==> config.mk <==
export PLATFORM = ihp-sg13g2
export DESIGN_NAME = seven_seg_scan_cntrl
export DESIGN_NICKNAME = d
export VERILOG_FILES = /design/src/rtl/seven_seg_pkg.sv /design/src/rtl/seven_seg_hex_decode.sv /design/src/rtl/seven_seg_scan_cntrl.sv
export SDC_FILE = /design/constraint.sdc
export NUM_CORES = 1
export LEC_CHECK = 0
export BUFFER_PORTS_ARGS = -buffer_cell sg13g2_buf_4
export CAP_MARGIN = 20
export CORE_MARGIN = 20
export CORE_UTILIZATION = 35
export DETAILED_ROUTE_END_ITERATION = 8
export PLACE_DENSITY_LB_ADDON = 0.08
export RECOVER_POWER = 50
export SETUP_SLACK_MARGIN = 0.2
export SYNTH_ARGS = -nofsm -noshare
export SYNTH_HDL_FRONTEND = slang
export SYNTH_SLANG_ARGS = --single-unit
==> constraint.sdc <==
create_clock -name clk -period 3.07 [get_ports clk]
set_input_delay 0.4605 -clock clk [delete_from_list [all_inputs] [get_ports clk]]
set_output_delay 0.4605 -clock clk [all_outputs]
set_load 0.01 [all_outputs]
==> src/rtl/seven_seg_pkg.sv <==
// rtl/seven_seg_pkg.sv - shared segment patterns and blanking constant for the seven-segment scanner
package seven_seg_pkg;

    // Active-high internal encoding, bit 0 = a ... bit 6 = g; entry 15 (F) listed first.
    localparam logic [15:0][6:0] SEG_PATTERNS = {
        7'h71, 7'h79, 7'h5E, 7'h39, 7'h7C, 7'h77, 7'h6F, 7'h7F,
        7'h07, 7'h7D, 7'h6D, 7'h66, 7'h4F, 7'h5B, 7'h06, 7'h3F
    };

    localparam logic [6:0] SEG_OFF = 7'h00;

    function automatic logic [6:0] hex_to_seg(input logic [3:0] nibble);
        return SEG_PATTERNS[nibble];
    endfunction

endpackage

==> src/rtl/seven_seg_hex_decode.sv <==
// rtl/seven_seg_hex_decode.sv - combinational hex nibble to active-high a..g segment decode
module seven_seg_hex_decode
    import seven_seg_pkg::*;
(
    input  logic [3:0] nibble,
    output logic [6:0] seg
);

    always_comb begin
        seg = hex_to_seg(nibble);
    end

endmodule

==> src/rtl/seven_seg_scan_cntrl.sv <==
// rtl/seven_seg_scan_cntrl.sv - multiplexed seven-segment scan controller with registered outputs
// Optional leading-zero suppression: define SEVEN_SEG_LEADING_ZERO_BLANK_EN.
module seven_seg_scan_cntrl
    import seven_seg_pkg::*;
#(
    parameter int NUM_DIGITS  = 4,
    parameter int REFRESH_DIV = 100000,
    parameter bit ACTIVE_LOW  = 1'b1
) (
    input  logic                    clk,
    input  logic                    reset,
    input  logic [4*NUM_DIGITS-1:0] value,
    input  logic                    load,
    input  logic [NUM_DIGITS-1:0]   blank_mask,
    output logic [6:0]              seg,
    output logic [NUM_DIGITS-1:0]   an
);

    localparam int PRE_W = $clog2(REFRESH_DIV);
    localparam int IDX_W = (NUM_DIGITS > 1) ? $clog2(NUM_DIGITS) : 1;
    localparam logic [PRE_W-1:0] PRE_LAST = PRE_W'(REFRESH_DIV - 1);
    localparam logic [IDX_W-1:0] IDX_LAST = IDX_W'(NUM_DIGITS - 1);
    localparam logic [6:0] SEG_POL = {7{ACTIVE_LOW}};
    localparam logic [NUM_DIGITS-1:0] AN_POL = {NUM_DIGITS{ACTIVE_LOW}};

    logic [PRE_W-1:0]        prescaler_q, prescaler_d;
    logic [IDX_W-1:0]        idx_q, idx_d;
    logic [4*NUM_DIGITS-1:0] shadow_q, shadow_d;
    logic [6:0]              seg_q, seg_d;
    logic [NUM_DIGITS-1:0]   an_q, an_d;

    logic                    terminal;
    logic [3:0]              sel_nibble;
    logic                    sel_masked;
    logic                    lz_dark;
    logic [6:0]              dec_seg;
    logic [6:0]              seg_act;
    logic [NUM_DIGITS-1:0]   an_act;

    always_comb begin
        terminal    = (prescaler_q == PRE_LAST);
        prescaler_d = terminal ? '0 : prescaler_q + 1'b1;
        idx_d       = idx_q;
        if (terminal) begin
            idx_d = (idx_q == IDX_LAST) ? '0 : idx_q + 1'b1;
        end
        shadow_d = load ? value : shadow_q;
    end

    always_comb begin
        sel_nibble = 4'h0;
        sel_masked = 1'b0;
        for (int i = 0; i < NUM_DIGITS; i++) begin
            if (idx_q == IDX_W'(i)) begin
                sel_nibble = shadow_q[4*i +: 4];
                sel_masked = blank_mask[i];
            end
        end
    end

`ifdef SEVEN_SEG_LEADING_ZERO_BLANK_EN
    logic upper_nz;

    // Digit i is a leading zero when it and every more significant nibble are zero.
    always_comb begin
        upper_nz = 1'b0;
        for (int i = 0; i < NUM_DIGITS; i++) begin
            if (IDX_W'(i) >= idx_q && shadow_q[4*i +: 4] != 4'h0) begin
                upper_nz = 1'b1;
            end
        end
        lz_dark = (idx_q != '0) && !upper_nz;
    end
`else
    always_comb begin
        lz_dark = 1'b0;
    end
`endif

    seven_seg_hex_decode u_decode (
        .nibble (sel_nibble),
        .seg    (dec_seg)
    );

    always_comb begin
        an_act  = '0;
        seg_act = SEG_OFF;
        if (!sel_masked && !lz_dark) begin
            seg_act = dec_seg;
            for (int i = 0; i < NUM_DIGITS; i++) begin
                if (idx_q == IDX_W'(i)) begin
                    an_act[i] = 1'b1;
                end
            end
        end
        // Everything upstream is active-high; polarity flips only on entry to the output flops.
        seg_d = seg_act ^ SEG_POL;
        an_d  = an_act ^ AN_POL;
    end

    always_ff @(posedge clk or posedge reset) begin
        if (reset) begin
            prescaler_q <= '0;
            idx_q       <= '0;
            shadow_q    <= '0;
            seg_q       <= SEG_OFF ^ SEG_POL;
            an_q        <= AN_POL;
        end else begin
            prescaler_q <= prescaler_d;
            idx_q       <= idx_d;
            shadow_q    <= shadow_d;
            seg_q       <= seg_d;
            an_q        <= an_d;
        end
    end

    assign seg = seg_q;
    assign an  = an_q;

endmodule

==> results of run 1 <==
flip-flops by register name, indices dropped and copies added (netlist names):
signal       count
an               4
idx_q            2
prescaler_q     17
seg              7
shadow_q        16
where the power goes:
part	switching (µW)	internal (µW)
Combinational	42.0	48.5
Sequential	8.20	833
Clock	123	110
worst paths after layout:
kind                            slack (ns)                        end  cells past startpoint                startpoint
worst max register to register        1.59           seg[5]$_DFF_PP1_                      6      idx_q[1]$_DFFE_PP0P_
worst max-delay path                  1.59           seg[5]$_DFF_PP1_                      6      idx_q[1]$_DFFE_PP0P_
max in group asynchronous             1.60  prescaler_q[16]$_DFF_PP0_                      5                     reset
min in group asynchronous             0.72   shadow_q[15]$_DFFE_PP0P_                      2                     reset
worst min-delay path                  0.29   prescaler_q[3]$_DFF_PP0_                      1  prescaler_q[3]$_DFF_PP0_
worst min register to register        0.29   prescaler_q[3]$_DFF_PP0_                      1  prescaler_q[3]$_DFF_PP0_
cell type report:
cell class | count | area, µm² | area share, %
Sequential cell | 46 | 2250 | 50.8
Timing Repair Buffer | 46 | 537 | 12.1
Clock buffer | 9 | 131 | 2.94
Multi-Input combinational cell | 105 | 1390 | 31.3
Inverter | 21 | 114 | 2.58
Clock inverter | 2 | 10.9 | 0.245
placed cells by master (no fill, tap or decap):
master and instances:
dfrbpq_1 46, buf_4 32, inv_1 23, buf_1 18
mux2_1 17, nor2_1 14, xnor2_1 11, nor3_1 9
nand2_1 7, xor2_1 7, a221oi_1 6, nand3_1 6
mux4_1 5, dlygate4sd2_1 5, o21ai_1 4, nand4_1 4
nor2b_1 3, and3_1 2, nand2b_1 1, or2_1 1
a21oi_1 1, nor4_1 1, and2_1 1, and4_1 1
or4_1 1, or3_1 1, nor4_2 1, nor2_2 1
worst register-to-register path: cells and delay by family (launching register included):
kind	cells	stage delay (ns)
AO/OA/AOI/OAI	1	0.20
AND/OR/NAND/NOR	1	0.06
flip-flops	1	0.29
multiplexers	1	0.34
buffers and inverters	3	0.43
logic make-up after synthesis:
group	synth area share, %
AO/OA/AOI/OAI	3.47
XOR/XNOR	6.84
buffers and inverters	4.65
flip-flops	59.0
multiplexers	13.1
AND/OR/NAND/NOR	13.0
synthesized netlist by cell type, drive strengths merged:
library cell and n:
dfrbpq 46, inv 21, mux2 17, nor2 15, xnor2 11, nor3 9, nand2 7, xor2 7
a221oi 6, buf 6, nand3 6, mux4 5, nand4 4, o21ai 4, nor2b 3, and3 2
nor4 2, a21oi 1, and2 1, and4 1, nand2b 1, or2 1, or3 1, or4 1
metrics by stage:
step                std cells  hold WS, ns  total power (µW)  instance area, µm²
floorplan                 178        0.259               903                3820
finish                    229        0.285              1160                4440
global route              229        0.289              1210                4440
global placement          218        0.272               945                4330
detailed placement        218        0.273               949                4330
CTS                       229        0.286              1180                4470
metal layers:
layer / track usage, % / vias up
Metal1: - / 752
Metal5: 0 / -
Metal2: 10.7 / 609
Metal3: 6.65 / 7
Metal4: 0 / 0
==> results.json, run 1 <==
{
  "outcome": "finished, final reports clean",
  "htreeDepth": 3,
  "cts_made_buffers": 9,
  "ant_nets": 0,
  "routabilityCongestion": 0.506,
  "fin_util_pct": 43.3,
  "antenna_found_initial": 0,
  "grt_overflow": 0,
  "nNetsFinal": 252,
  "required_ns": 3.13,
  "track_usage_pct": 4.21,
  "drt_first_pass_iters": 3,
  "nFillCells": 618,
  "fp-row-count": 26,
  "max_slew_margin_pct": 82.7,
  "die-height_um": 144,
  "ys_seq_area_share_pct": 59.0,
  "antennaDiodeCount": 0,
  "period_share_pct": 48.1,
  "drive_above_1_share_pct": 14.8,
  "cts_tree": "done",
  "yosys_warnings": 1,
  "setup_ws_ns": 1.59,
  "critPathSlowestCell": "mux4_1",
  "dp_slack_ns": 1.46,
  "wl_per_cell_um": 26.1,
  "n_tap_cell": 0,
  "fin_skew_ns": 0.00559,
  "clkSinkCount": 46,
  "synth.area.top_cells": "dfrbpq_1, mux2_1, mux4_1",
  "areaGrowthSynthToFinish_pct": 16.1,
  "drtIter0Drc": 66,
  "synthCells": 178,
  "critical_path_class": "reg -> reg",
  "synth_cell_types": 28,
  "drc": 0,
  "boundaryPins": 34,
  "cts-root-buf": "buf_4",
  "synth_top_area_share_pct": 59.0,
  "initial_core_util_pct": 37.3,
  "syn_nets": 201,
  "postCtsSetupBuffers": 0,
  "dieArea_um2": 20900,
  "worstMarginPinSlew_ns": 0.434,
  "dp_hpwl_um": 4730,
  "fmax_mhz": 677,
  "synth_area_leader_cell": "dfrbpq_1",
  "wl_um": 5980,
  "endpoint_kind": "flip-flop",
  "path_clk_slew_ns": 0.05,
  "via_count": 1368,
  "drv_slew": 0,
  "cts_hold_buf": 0,
  "setup_viol": 0,
  "wl_metal4_um": 52,
  "maxCapViolations": 0,
  "worst-path-max-fanout": 7,
  "cpLargestDelayFamily": "buffers and inverters",
  "avgSynthCellArea_um2": 21.5,
  "peakVddDrop_uv": 1930,
  "hold_class": "reg -> reg",
  "core-area_um2": 10200,
  "clkLatencyLatePin_ns": 0.22,
  "die_w_um": 144,
  "critPathLaunchType": "flip-flop",
  "cp_num_buf_inv": 3,
  "cts_resized": 0,
  "vias_per_cell": 5.97,
  "max_stage_delay_ns": 0.34,
  "grt_pass1_wl_um": 9820,
  "cpMostUsedCell": "buf_1",
  "cp.arrival_ns": 1.54,
  "synth-seq-cells": 46,
  "crit_chain": "buf_1, mux4_1, buf_1, inv_1, nor2_1, a221oi_1",
  "synth_area_um2": 3820,
  "setup_tns_ns": 0,
  "clk_path_buf_depth": 2,
  "min_period_ns": 1.48,
  "wl_metal3_um": 2730,
  "grt_max_degree": 9,
  "leakagePower_uw": 0.383,
  "drv_fanout": 0,
  "rsz0062_at_grt": "no",
  "grt_pass1_vias": 1525,
  "hold_viol_final": 0,
  "routed.top_layer": "Metal4",
  "p_per_area_nw_per_um2": 262,
  "io_buffers": 33,
  "drt-metal2-wl_um": 3190
}
Note: power is estimated with default switching activity, not from simulation.
==> run 2: changes to the inputs <==
Clock period 3.07 ns to 1.2 ns, I/O delays scaled along.
==> results.json, run 2 (synthesis results as in run 1) <==
{
  "period_share_pct": 92.1,
  "regMostFlops": "prescaler_q",
  "final_cell_mix": "buf_4, dfrbpq_1, buf_1, inv_1, mux2_1",
  "track_usage_pct": 4.34,
  "leakagePower_uw": 0.362,
  "place_inst": 226,
  "holdWs_ns": 0.0828,
  "die-height_um": 144,
  "antenna_found_initial": 0,
  "routabilityCongestion": 0.532,
  "vias_per_cell": 5.61,
  "power.switching_uw": 475,
  "boundaryPins": 34,
  "cts_made_buffers": 9,
  "cts-root-buf": "buf_4",
  "peakVddDrop_uv": 5970,
  "n_tap_cell": 0,
  "drive_above_1_share_pct": 30.8,
  "grt_max_degree": 9,
  "largest_register_ffs": 17,
  "hold_viol_final": 0,
  "cp.arrival_ns": 1.22,
  "cts_tree": "done",
  "drv_fanout": 0,
  "core-area_um2": 10200,
  "dieArea_um2": 20900,
  "worstRegToRegCells": 5,
  "htreeDepth": 3,
  "grt_pass1_vias": 1597,
  "drtIter0Drc": 71,
  "critical_path_class": "reg -> reg",
  "fmax_mhz": 905,
  "clkLatencyLatePin_ns": 0.23,
  "drt_first_pass_iters": 4,
  "path_clk_slew_ns": 0.04,
  "ant_nets": 0,
  "worstMarginPinSlew_ns": 0.232,
  "fin_cells": 263,
  "drc": 0,
  "cts_hold_buf": 0,
  "rsz0062_at_grt": "yes",
  "fin_skew_ns": 0.00350,
  "max_slew_margin_pct": 90.7,
  "required_ns": 1.31,
  "initial_core_util_pct": 37.3,
  "comb_power_share_pct": 8.9,
  "power_frac_seq_pct": 69.7,
  "endpoint_kind": "flip-flop",
  "maxCapViolations": 0,
  "clk_path_buf_depth": 2,
  "min_path_cells": 2,
  "die_w_um": 144,
  "grt_overflow": 0,
  "worst-path-max-fanout": 8,
  "clkSinkCount": 46,
  "power_frac_clock_pct": 21.4,
  "critPathLaunchType": "flip-flop",
  "wl_um": 6330,
  "switching_share_pct": 15.4,
  "via_count": 1476,
  "outcome": "finished, final reports clean",
  "areaGrowthSynthToFinish_pct": 27.6,
  "grt_pass1_wl_um": 9990,
  "wl_per_cell_um": 24.1,
  "final_common_cell": "buf_4",
  "p_int_uw": 2610,
  "io_buffers": 33,
  "drv_slew": 0,
  "nNetsFinal": 281,
  "dp_hpwl_um": 4740,
  "setup_viol": 0,
  "p_per_area_nw_per_um2": 634,
  "antennaDiodeCount": 0,
  "hold_class": "in -> reg",
  "fp-row-count": 26,
  "min_period_ns": 1.11
}
[run 2: critical path: stages (launching register included)]
cell and delay [ns]:
dfrbpq_2 0.25, mux4_1 0.33, nor2b_2 0.13, a221oi_1 0.17, nor2_1 0.06, nor2_1 0.05
[run 2: area by class of cell]
cell class	count	area, µm²
clock buffer	14	167
clock inverter	2	10.9
fill	600	5360
inverter	21	125
multi-input combinational	105	1450
sequential	46	2260
timing repair buffer	75	856
[run 2: metrics by stage]
| stage | utilization, % | cell area [µm²] | power (µW) | setup TNS [ns] | worst slack, ns |
|---|---|---|---|---|---|
| 6_report | 47.6 | 4880 | 3090 | 0 | 0.0947 |
| 2_1_floorplan | - | 3850 | 2310 | -0.00150 | -0.00150 |
| 3_3_place_gp | 43.1 | 4420 | 2430 | 0 | 0.0481 |
| 4_1_cts | 46.8 | 4790 | 3100 | 0 | 0.118 |
| 3_5_place_dp | 43.1 | 4420 | 2440 | -0.0577 | -0.0172 |
| 5_1_grt | 47.6 | 4880 | 3210 | 0 | 0.0368 |
[run 2: timing repair]
action	CTS	global route
gates resized for setup	23	14
gates cloned	0	0
endpoints found under the hold margin	0	0
setup buffers	13	8
endpoints found under the setup margin	19	19
pin swaps	13	7
[run 2: power groups by stage]
| stage | registers (µW) | logic [µW] | clock network [µW] |
|---|---|---|---|
| detailed placement | 2180 | 254 | 0 |
| global placement | 2180 | 247 | 0 |
| finish | 2150 | 274 | 662 |
| CTS | 2160 | 264 | 684 |
| floorplan | 2170 | 143 | 0 |
| global route | 2160 | 301 | 748 |
[run 2: final timing paths]
path / start / slack [ns] / end
min: blank_mask[3] / 0.08 / an[3]$_DFF_PP1_
max reg2reg: idx_q[1]$_DFFE_PP0P_ / 0.09 / seg[3]$_DFF_PP1_
min in group asynchronous: reset / 0.38 / prescaler_q[14]$_DFF_PP0_
min reg2reg: prescaler_q[12]$_DFF_PP0_ / 0.29 / prescaler_q[12]$_DFF_PP0_
max in group asynchronous: reset / 0.30 / prescaler_q[3]$_DFF_PP0_
max: idx_q[1]$_DFFE_PP0P_ / 0.09 / seg[3]$_DFF_PP1_
[run 2: per-layer routing]
metal,vias to the layer above,global-route usage (%),wire length (µm)
Metal5,-,0,0
Metal4,0,0,18
Metal3,8,7.35,3100
Metal2,652,10.3,3220
Metal1,816,-,-
==> run 3: changes to the inputs <==
Clock period 1.2 ns to 1.1 ns, I/O delays scaled along.
==> results.json, run 3 (synthesis results as in run 1) <==
{
  "outcome": "finished, violations left",
  "violations": "negative setup slack",
  "cts_tree": "done",
  "worst-path-max-fanout": 4,
  "grt_pass1_vias": 1659,
  "dp_hpwl_um": 4830,
  "routed.top_layer": "Metal4",
  "maxCapViolations": 0,
  "crit_chain": "and4_1, buf_2, nand3_1, nor4_2, buf_2, nor2_2, mux2_1",
  "max_slew_margin_pct": 91.2,
  "wl_metal4_um": 88,
  "setup_ws_ns": -0.0121,
  "cts-root-buf": "buf_4",
  "place_inst": 240,
  "clkLatencyLatePin_ns": 0.23,
  "period_share_pct": 101,
  "fin_cells": 267,
  "clk_path_buf_depth": 2,
  "final_cell_mix": "buf_4, dfrbpq_1, buf_1, inv_1, mux2_1",
  "drtIter0Drc": 61,
  "die-height_um": 144,
  "initial_core_util_pct": 37.3,
  "htreeDepth": 3,
  "grt_max_degree": 9,
  "dp_slack_ns": -0.0683,
  "nNetsFinal": 285,
  "vias_per_cell": 5.69,
  "required_ns": 1.22,
  "r2r_setup_slack_ns": -0.01,
  "hold_class": "in -> reg",
  "worstMarginPinSlew_ns": 0.220,
  "p_per_area_nw_per_um2": 684,
  "via_count": 1520,
  "total_power_uw": 3370,
  "critPathSlowestCell": "dfrbpq_2",
  "areaGrowthSynthToFinish_pct": 29.2,
  "io_buffers": 33,
  "boundaryPins": 34,
  "antenna_found_initial": 0,
  "drt-metal2-wl_um": 3420,
  "n_tap_cell": 0,
  "regMostFlops": "prescaler_q",
  "wl_um": 6320,
  "setup_tns_ns": -0.0235,
  "rsz0062_at_grt": "yes",
  "final_common_cell": "buf_4",
  "core-area_um2": 10200,
  "fp-row-count": 26,
  "critical_path_class": "reg -> reg",
  "drv_slew": 0,
  "setup_viol": 2,
  "min_period_ns": 1.11,
  "endpoint_kind": "flip-flop",
  "fin_skew_ns": 0.00476,
  "cts_hold_buf": 0,
  "peakVddDrop_uv": 5340,
  "drc": 0,
  "wl_metal3_um": 2810,
  "routabilityCongestion": 0.512,
  "leakagePower_uw": 0.360,
  "cp.arrival_ns": 1.23,
  "grt_pass1_wl_um": 10400,
  "die_w_um": 144,
  "cts_made_buffers": 9,
  "max_stage_delay_ns": 0.19,
  "drt_first_pass_iters": 4,
  "holdWs_ns": 0.0693,
  "ant_nets": 0,
  "fmax_mhz": 899,
  "drv_fanout": 0,
  "track_usage_pct": 4.46,
  "clkSinkCount": 46,
  "wl_per_cell_um": 23.7,
  "drive_above_1_share_pct": 30.0,
  "cpMostUsedCell": "buf_2",
  "grt_overflow": 0,
  "dieArea_um2": 20900,
  "hold_viol_final": 0,
  "path_clk_slew_ns": 0.05,
  "antennaDiodeCount": 0,
  "critPathLaunchType": "flip-flop",
  "largest_register_ffs": 17
}
==> run 3: path summary, 6_finish.rpt <==
check                                          start                        end  cells past startpoint
max in group asynchronous                      reset   shadow_q[14]$_DFFE_PP0P_                      4
min reg2reg                prescaler_q[12]$_DFF_PP0_  prescaler_q[12]$_DFF_PP0_                      1
min                                    blank_mask[3]            an[3]$_DFF_PP1_                      2
min in group asynchronous                      reset       idx_q[0]$_DFFE_PP0P_                      2
max reg2reg                 prescaler_q[0]$_DFF_PP0_  prescaler_q[16]$_DFF_PP0_                      7
max                         prescaler_q[0]$_DFF_PP0_  prescaler_q[16]$_DFF_PP0_                      7
==> run 3: critical path: cells and delay by family, from the launching register on <==
kind                   cells  cell delay, ns
buffers and inverters      2            0.23
DFF                        1            0.19
muxes                      1            0.10
and+or+nand+nor            4            0.47
==> run 3: power breakdown <==
group	switching (µW)	total, µW	internal [µW]
sequential	22.6	2350	2330
clock	366	723	357
combinational	126	302	176
==> run 3: timing repair <==
| action | CTS | global route |
|---|---|---|
| setup buffers | 7 | 4 |
| resized for setup | 18 | 7 |
| pin swaps | 5 | 6 |
| setup endpoints to repair | 19 | 19 |
| hold endpoints to repair | 0 | 0 |
==> run 3: area by class of cell <==
cell class                      instances  area (µm²)
Clock buffer                           14         167
Clock inverter                          2        10.9
Fill cell                             596        5300
Inverter                               21         120
Multi-Input combinational cell        105        1460
Sequential cell                        46        2260
Timing Repair Buffer                   79         916
==> run 3: stage by stage <==
step	util [%]	instance area, µm²
floorplan	-	3880
global placement	44.5	4560
detailed placement	44.5	4560
CTS	47.7	4890
global route	48.2	4940
finish	48.2	4940
==> run 3: metal layers <==
| metal | up-vias | GRT usage, % |
|---|---|---|
| Metal1 | 829 | - |
| Metal2 | 675 | 11.3 |
| Metal3 | 16 | 7.03 |
| Metal4 | 0 | 0 |
| Metal5 | - | 0 |
